--- config.mk ---
export PLATFORM = asap7
export DESIGN_NAME = gfx256_mem_arbiter
export DESIGN_NICKNAME = d
export VERILOG_FILES = /design/src/rtl/gfx256_mem_arbiter.sv
export SDC_FILE = /design/constraint.sdc
export NUM_CORES = 2
export LEC_CHECK = 0
export ABC_AREA = 1
export BUFFER_PORTS_ARGS = -buffer_cell BUFx4_ASAP7_75t_R
export CAP_MARGIN = 40
export CORE_AREA = 1.2 1.2 60.4 60.6
export CORNER = BC
export CTS_CLUSTER_DIAMETER = 20
export DETAILED_ROUTE_END_ITERATION = 8
export DIE_AREA = 0 0 61.6 61.8
export GPL_ROUTABILITY_DRIVEN = 0
export HOLD_SLACK_MARGIN = 12.0
export PLACE_DENSITY = 0.36
export SYNTH_ARGS = -nofsm -noshare
export SYNTH_HDL_FRONTEND = slang
export SYNTH_SLANG_ARGS = --single-unit
--- constraint.sdc ---
# times in ps, capacitances in fF
create_clock -name clk_i -period 710 [get_ports clk_i]
set_input_delay 142 -clock clk_i [delete_from_list [all_inputs] [get_ports clk_i]]
set_output_delay 142 -clock clk_i [all_outputs]
set_load 1 [all_outputs]
--- src/rtl/gfx256_mem_arbiter.sv ---
// gfx256_mem_arbiter
//
// Round-robin arbiter that shares one 256-bit Wishbone master port between NREQ graphics
// requesters (index 0 is the renderer). Only one bus cycle is in flight at a time. Each
// transfer passes through IDLE -> BUSY -> DONE. The DONE turnaround cycle gives the
// requester time to drop its request, so a stale request is never granted again.
//
// Optional build macro: GFX_ARB_TIMEOUT_EN
//   When this macro is defined, a watchdog aborts a bus cycle after TIMEOUT BUSY cycles
//   without m_ack_i. The abort returns ack_o with err_o = 1.
//   When it is undefined, BUSY waits indefinitely and err_o stays at 0.
//
// Ports
//   clk_i, rst_i            clock, synchronous active-high reset
//   req_read_i/req_write_i  per-requester level requests (a write wins if both are set)
//   req_addr_i/sel_i/dat_i  packed per-requester address, byte select and write data
//   ack_o, err_o            one-hot completion pulse, timeout flag
//   rdat_o                  read data, held until the next read completes
//   grant_o                 one-hot current owner, 0 when idle
//   m_*                     Wishbone master port
module gfx256_mem_arbiter #(
  parameter int unsigned NREQ    = 3,
  parameter int unsigned AW      = 32,
  parameter int unsigned DW      = 256,
  parameter int unsigned TIMEOUT = 255
) (
  input  logic                   clk_i,
  input  logic                   rst_i,
  input  logic [NREQ-1:0]        req_read_i,
  input  logic [NREQ-1:0]        req_write_i,
  input  logic [NREQ*AW-1:0]     req_addr_i,
  input  logic [NREQ*DW/8-1:0]   req_sel_i,
  input  logic [NREQ*DW-1:0]     req_dat_i,
  output logic [NREQ-1:0]        ack_o,
  output logic                   err_o,
  output logic [DW-1:0]          rdat_o,
  output logic [NREQ-1:0]        grant_o,
  output logic                   m_cyc_o,
  output logic                   m_stb_o,
  output logic                   m_we_o,
  output logic [AW-1:0]          m_adr_o,
  output logic [DW/8-1:0]        m_sel_o,
  output logic [DW-1:0]          m_dat_o,
  input  logic [DW-1:0]          m_dat_i,
  input  logic                   m_ack_i
);

  localparam int unsigned SW = DW / 8;
  localparam int unsigned IW = (NREQ > 1) ? $clog2(NREQ) : 1;

  if (NREQ < 2 || NREQ > 8 || TIMEOUT == 0) begin : g_param_check
    $error("gfx256_mem_arbiter: NREQ must be 2..8 and TIMEOUT nonzero");
  end

  typedef enum logic [1:0] {StIdle, StBusy, StDone} state_e;

  state_e          state_q;
  logic [IW-1:0]   last_q;

`ifdef GFX_ARB_TIMEOUT_EN
  localparam int unsigned TW = 16;
  logic [TW-1:0]   wdog_q;
`endif

  // Search starts one past the previous winner and wraps modulo NREQ.
  logic [NREQ-1:0] active;
  logic [IW-1:0]   win_idx;
  logic            win_found;

  always_comb begin
    int unsigned cand;
    cand      = 0;
    active    = req_read_i | req_write_i;
    win_idx   = '0;
    win_found = 1'b0;
    for (int unsigned k = 1; k <= NREQ; k++) begin
      cand = 32'(last_q) + k;
      if (cand >= NREQ) cand = cand - NREQ;
      if (!win_found && active[cand[IW-1:0]]) begin
        win_found = 1'b1;
        win_idx   = cand[IW-1:0];
      end
    end
  end

  always_ff @(posedge clk_i) begin
    if (rst_i) begin
      state_q <= StIdle;
      last_q  <= IW'(NREQ - 1);
      ack_o   <= '0;
      err_o   <= 1'b0;
      rdat_o  <= '0;
      grant_o <= '0;
      m_cyc_o <= 1'b0;
      m_stb_o <= 1'b0;
      m_we_o  <= 1'b0;
      m_adr_o <= '0;
      m_sel_o <= '0;
      m_dat_o <= '0;
`ifdef GFX_ARB_TIMEOUT_EN
      wdog_q  <= '0;
`endif
    end else begin
      ack_o <= '0;
      err_o <= 1'b0;
      unique case (state_q)
        StIdle: begin
          if (win_found) begin
            grant_o <= NREQ'(1) << win_idx;
            last_q  <= win_idx;
            m_cyc_o <= 1'b1;
            m_stb_o <= 1'b1;
            m_we_o  <= req_write_i[win_idx];
            m_adr_o <= req_addr_i[win_idx*AW +: AW];
            m_sel_o <= req_sel_i[win_idx*SW +: SW];
            m_dat_o <= req_dat_i[win_idx*DW +: DW];
            state_q <= StBusy;
`ifdef GFX_ARB_TIMEOUT_EN
            wdog_q  <= '0;
`endif
          end
        end
        StBusy: begin
          // Requester inputs are not re-sampled here; the master outputs hold their values.
          if (m_ack_i) begin
            m_cyc_o <= 1'b0;
            m_stb_o <= 1'b0;
            m_we_o  <= 1'b0;
            ack_o   <= grant_o;
            if (!m_we_o) rdat_o <= m_dat_i;
            state_q <= StDone;
          end
`ifdef GFX_ARB_TIMEOUT_EN
          else if (wdog_q == TW'(TIMEOUT - 1)) begin
            // TIMEOUT BUSY cycles have elapsed: abort the cycle and flag the error.
            m_cyc_o <= 1'b0;
            m_stb_o <= 1'b0;
            m_we_o  <= 1'b0;
            ack_o   <= grant_o;
            err_o   <= 1'b1;
            state_q <= StDone;
          end else begin
            wdog_q  <= wdog_q + 1'b1;
          end
`endif
        end
        StDone: begin
          grant_o <= '0;
          state_q <= StIdle;
        end
        default: state_q <= StIdle;
      endcase
    end
  end

endmodule

* Word-level counts from Yosys, hierarchy flattened
Cells that the tools add are included.
** Operators by class
- Add/subtract/negate cells :: 6
- Magnitude comparators :: 7
- Equality and inequality tests :: 4
- Shift-type cells :: 4
- Muxes and demuxes :: 27
- Bitwise operators :: 4
- Reduce and logical (&&, ||, !) cells :: 13
** Operators by type and width (number)
- $shiftx 768x11->256 :: 1
- $shiftx 96x8->32 :: 2
- $mux 2 :: 8
- $lt 2x3->1 const B :: 4
- $mux 1 :: 10
- $ge 3x2->1 const B :: 3
- $bmux 1 s2 :: 4
- $add 2x2->3 const B :: 2
- $pmux 3 s2 :: 1
- $reduce_and 2->1 :: 3
- $reduce_and 3->1 :: 2
- $sub 2x2->2 const B :: 3
- $ne 2x2->1 const B :: 2
- $pmux 1 s2 :: 2
- $pmux 2 s2 :: 1
- $reduce_bool 2->1 :: 2
- $add 2x1->3 const B :: 1
- $mux 3 :: 1
- $not 1->1 :: 3
- $or 3x3->3 :: 1
- $reduce_or 3->1 :: 1
- $shl 1x2->3 const A :: 1
- $eq 2x1->1 const B :: 1
- $eq 2x2->1 const B :: 1
- 3 further kinds :: 5
** Storage, ports and cells
- Flip-flop bits (word level) :: 588
- Input bits :: 1225
- Output and inout port bits :: 586
- Logic and storage cells :: 75

* Logic depth before layout (Yosys ltp)
- Depth after elaboration :: 16
- Mapped depth :: 13
- Mapped depth without buffers :: 10

* Worst setup path after synthesis
Ideal clock, no wire load.
- Path kind :: input to register
- From :: input port req_read_i[1]
- To :: register m_adr_o[10]
- Setup time :: 13.9 ps
- Data arrival time :: 330.5 ps
- Data required time :: 696.1 ps
- Setup slack :: 365.6 ps
- Stages on the path :: 12
- Buffers on the path :: 3
- Cells stage by stage :: NOR2x1 -> INVx1 -> AND2x4 -> NOR2x2 -> NAND2x1 -> OAI21x1 -> AOI21x1 -> BUFx2 -> BUFx3 -> BUFx2 -> AOI21x1 -> AOI21x1
** Between the ends
- Cells in the longest elaborated chain, start to end :: 11
- Elaborated cells between the ends (all ways) :: 19
- Classes of those cells :: shift: 1; mux: 12; bitwise: 1; reduce/logical: 5
** RTL lines
- start: declaration :: RTL line 29 : input logic [NREQ-1:0] req_read_i,
- $or 3x3->3 (*) :: RTL line 73 : active = req_read_i | req_write_i;
- $bmux 1 s2 :: RTL line 79 : if (!win_found && active[cand[IW-1:0]]) begin
- $mux 1 (implied by the code) :: RTL line 79
- $mux 1 :: RTL line 79
- $logic_not 1->1 :: RTL line 79
- $logic_and 1x1->1 :: RTL line 79
- $mux 1 :: RTL line 79
- $logic_not 1->1 :: RTL line 79
- $logic_and 1x1->1 :: RTL line 79
- $mux 2 or $mux 1 (tied branches) :: RTL line 79
- $shiftx 96x8->32 or $reduce_and 2->1 (tied branches)
- end signal: assignment :: RTL line 114 : m_adr_o <= req_addr_i[win_idx*AW +: AW];
- end: declaration :: RTL line 41 : output logic [AW-1:0] m_adr_o,
Mark *: on every way between the ends. The rest lies on a longest branch, timed or not. The select of a mux whose other input is x is not followed.
A chain may end at the register's enable or synchronous reset.

* Worst setup path in the final report
- From :: input port req_write_i[1]
- To :: register m_dat_o[117]
** Between the ends
- Cells in the longest elaborated chain, start to end :: 11
- Elaborated cells between the ends (all ways) :: 19
- Classes of those cells :: shift: 1; mux: 12; bitwise: 1; reduce/logical: 5
** RTL lines
- start: declaration :: RTL line 30 : input logic [NREQ-1:0] req_write_i,
- $or 3x3->3 (*) :: RTL line 73
- $bmux 1 s2 :: RTL line 79
- $mux 1 (implied by the code) :: RTL line 79
- $mux 1 :: RTL line 79
- $logic_not 1->1 :: RTL line 79
- $logic_and 1x1->1 :: RTL line 79
- $mux 1 :: RTL line 79
- $logic_not 1->1 :: RTL line 79
- $logic_and 1x1->1 :: RTL line 79
- $mux 2 or $mux 1 (tied branches) :: RTL line 79
- $shiftx 768x11->256 or $reduce_and 2->1 (tied branches)
- end signal: assignment :: RTL line 116 : m_dat_o <= req_dat_i[win_idx*DW +: DW];
- end: declaration :: RTL line 43 : output logic [DW-1:0] m_dat_o,
Marked as above.

==> flow_summary.toml <==
[status]
status = "finished with violations"
violations = "slew limit"

[clock_network]
numCtsBuffers = 42
post-cts-setup-buffers = 0
path_clk_slew_ps = 12
holdBufCountCts = 0
htree_levels = 2
cts-root-buf = "BUFx16f"
insertion_delay_ps = 78
cts_sinks = 588
ctsResizeCount = 0
cts_tree = "built"
clk_path_buf_depth = 3

[floorplan]
die_y_um = 61.8
row_count = 219
pin_count = 1811
die_w_um = 61.6
start_util_pct = 16.3
die-area_mm2 = 0.00381
core_area_mm2 = 0.00350

[place]
dp_slack_ps = 201
dp_hpwl_um = 29200
port_buffers = 1809

[timing]
drv_slew = 45
finalWorstSetupSlack_ps = 247
fmax_ghz = 2.16
finalSetupTns_ps = 0
period_share_pct = 65.1
hold_viol_final = 0
fin_skew_ps = 8.16
maxSlewHeadroom_pct = -3.28
tightest_slew_ps = 331
finalCriticalPeriod_ps = 463
rsz0062_at_grt = "false"
finalSetupViolCount = 0

[route]
drc_errors = 0
wire_per_inst_um = 5.07
drt-initial-drc-count = 663
firstDrtPassIters = 4
drt-total-wl_um = 35400
via_per_inst = 7.48
vias = 52300
drtAntennaViolNets = 0

[synth]
syn_inst = 4780
async_reset_ff_share_pct = 0
ys_ff_latch = 588
synth_area_leaders = "DFFHQNx1 (30%), NAND3x1 (18%), AOI21x1 (13%)"
synth.distinct_cells = 27
synth_top_cell_area_share_pct = 30.2
avgSynthCellArea_um2 = 0.119
synth_ff_type = "DFFHQNx1"
netlist_area_um2 = 568
synth_nets = 6005
seq_area_frac_synth_pct = 30.2
synth_top_cell_by_area = "DFFHQNx1"
ys.warnings.count = 1

[power_and_ir_drop]
ir_drop_mv = 4.86
p_leak_nw = 514
p_per_area_mw_per_mm2 = 13000

[worst_setup_path]
cp_max_fo = 49
cp.arrival_ps = 525
path_common_cell = "NAND3x1"
slowest_stage = "NOR2x2"
cpPeakStageDelay_ps = 74
cp.required_ps = 772
path_class = "in2reg"
path_cells = "BUFx4 -> NOR2x1 -> INVx1 -> AND5x2 -> NOR2x2 -> BUFx6f -> NAND3x1 -> NAND3x1 -> AOI21x1"
endpoint_kind = "register"
crit_path_start_kind = "input pin"

[hold_path]
hold_path_class = "reg2reg"

[run]
drv_cap = 0

[global_route]
grt_pass1_wl_um = 45300
grt_pass1_vias = 47400
grt_usage_pct = 10.7
grt_max_degree = 120
grt_overflow_total = 0

[cells_and_area]
layout_common_cells = "BUFx4 (1808), INVx1 (1233), AOI21x1 (647)"
antenna-diode-count = 0
n_fill_cell = 15600
syn2layout_area_growth_pct = 37.5
final_core_util_pct = 22.4
final_common_cell = "BUFx4"
multi_input_area_um2 = 310
drive_above_1_share_pct = 41.2
fin_nets = 7533
regArea_um2 = 171
## logic make-up after synthesis
| family | share of synthesized area, % |
|---|---|
| AOI/OAI and AO/OA | 25.4 |
| xor gates and xnor gates | 0.0308 |
| buffers and inverters | 15.4 |
| DFF | 30.2 |
| other | 0.00770 |
| and+or+nand+nor | 29.0 |
## flip-flops by register name, summed over array words and instances, names as in the netlist
register	cells
m_dat_o	256
m_we_o	1
state_q	2
rdat_o	256
m_adr_o	32
last_q	2
ack_o	3
m_sel_o	32
m_stb_o	1
grant_o	3
## path summary, 6_finish.rpt
path	startpoint	endpoint	slack [ps]	cells past startpoint
max	req_write_i[1]	m_dat_o[117]	247	9
min	grant_o[0]	ack_o[0]	46	2
min reg2reg	grant_o[0]	ack_o[0]	46	2
max reg2reg	last_q[0]	m_dat_o[117]	293	7
## worst max-delay path, delay by kind of cell
kind,cells,cell delay [ps]
and+or+nand+nor,5,205
buffers and inverters,3,79
AOI/OAI and AO/OA,1,11
## cell type report
cell class / instances / area share (%)
multi-input cells: 2496 / 39.6
well taps: 659 / 2.46
flip-flops and latches: 588 / 21.9
clock inverters: 11 / 0.295
repair buffers: 1940 / 26.0
tie cells: 1 / 0.00560
inverters: 1239 / 6.95
clock buffers: 62 / 2.75
## cells in the mapped netlist (2+ instances only)
cell type  instances
INVx1           1237
AO21x1             4
BUFx3             17
OR5x1            257
AND3x1             5
BUFx2            439
NAND3x1          643
NAND2x1            9
DFFHQNx1         588
OA21x2             2
OAI21x1          324
AND2x2           325
NAND2x2            2
NOR2x1            12
INVx2              2
NOR2x2             2
AOI21x1          647
OA211x2          256
## power by group
part	total [W]	leakage [nW]	switching [W]	internal [W]
registers	0.00229	95.4	0.000148	0.00214
logic	0.00636	395	0.00364	0.00272
clock network	0.00150	23.1	0.000584	0.000917
total	0.0101	514	0.00437	0.00578
## through the flow
step,instance area [µm²],hold WS [ps],cells,total power (W)
after floorplan,568,45.7,4780,0.00670
after global placement,751,46.1,6901,0.00868
after detailed placement,756,46.0,6917,0.00873
after CTS,780,45.1,6990,0.0102
after global routing,782,49.3,6996,0.0106
final,782,46.4,6996,0.0101
## layer usage
layer / track usage (%) / vias up / routed length (µm)
M1: - / 18600 / -
M2: 19.8 / 28700 / 11700
M3: 17.6 / 3678 / 13600
M4: 9.43 / 1194 / 6040
M5: 6.81 / 62 / 3910
M6: 0.417 / 26 / 145
M7: 0 / - / 3
Note: power is estimated with default switching activity, not from simulation.
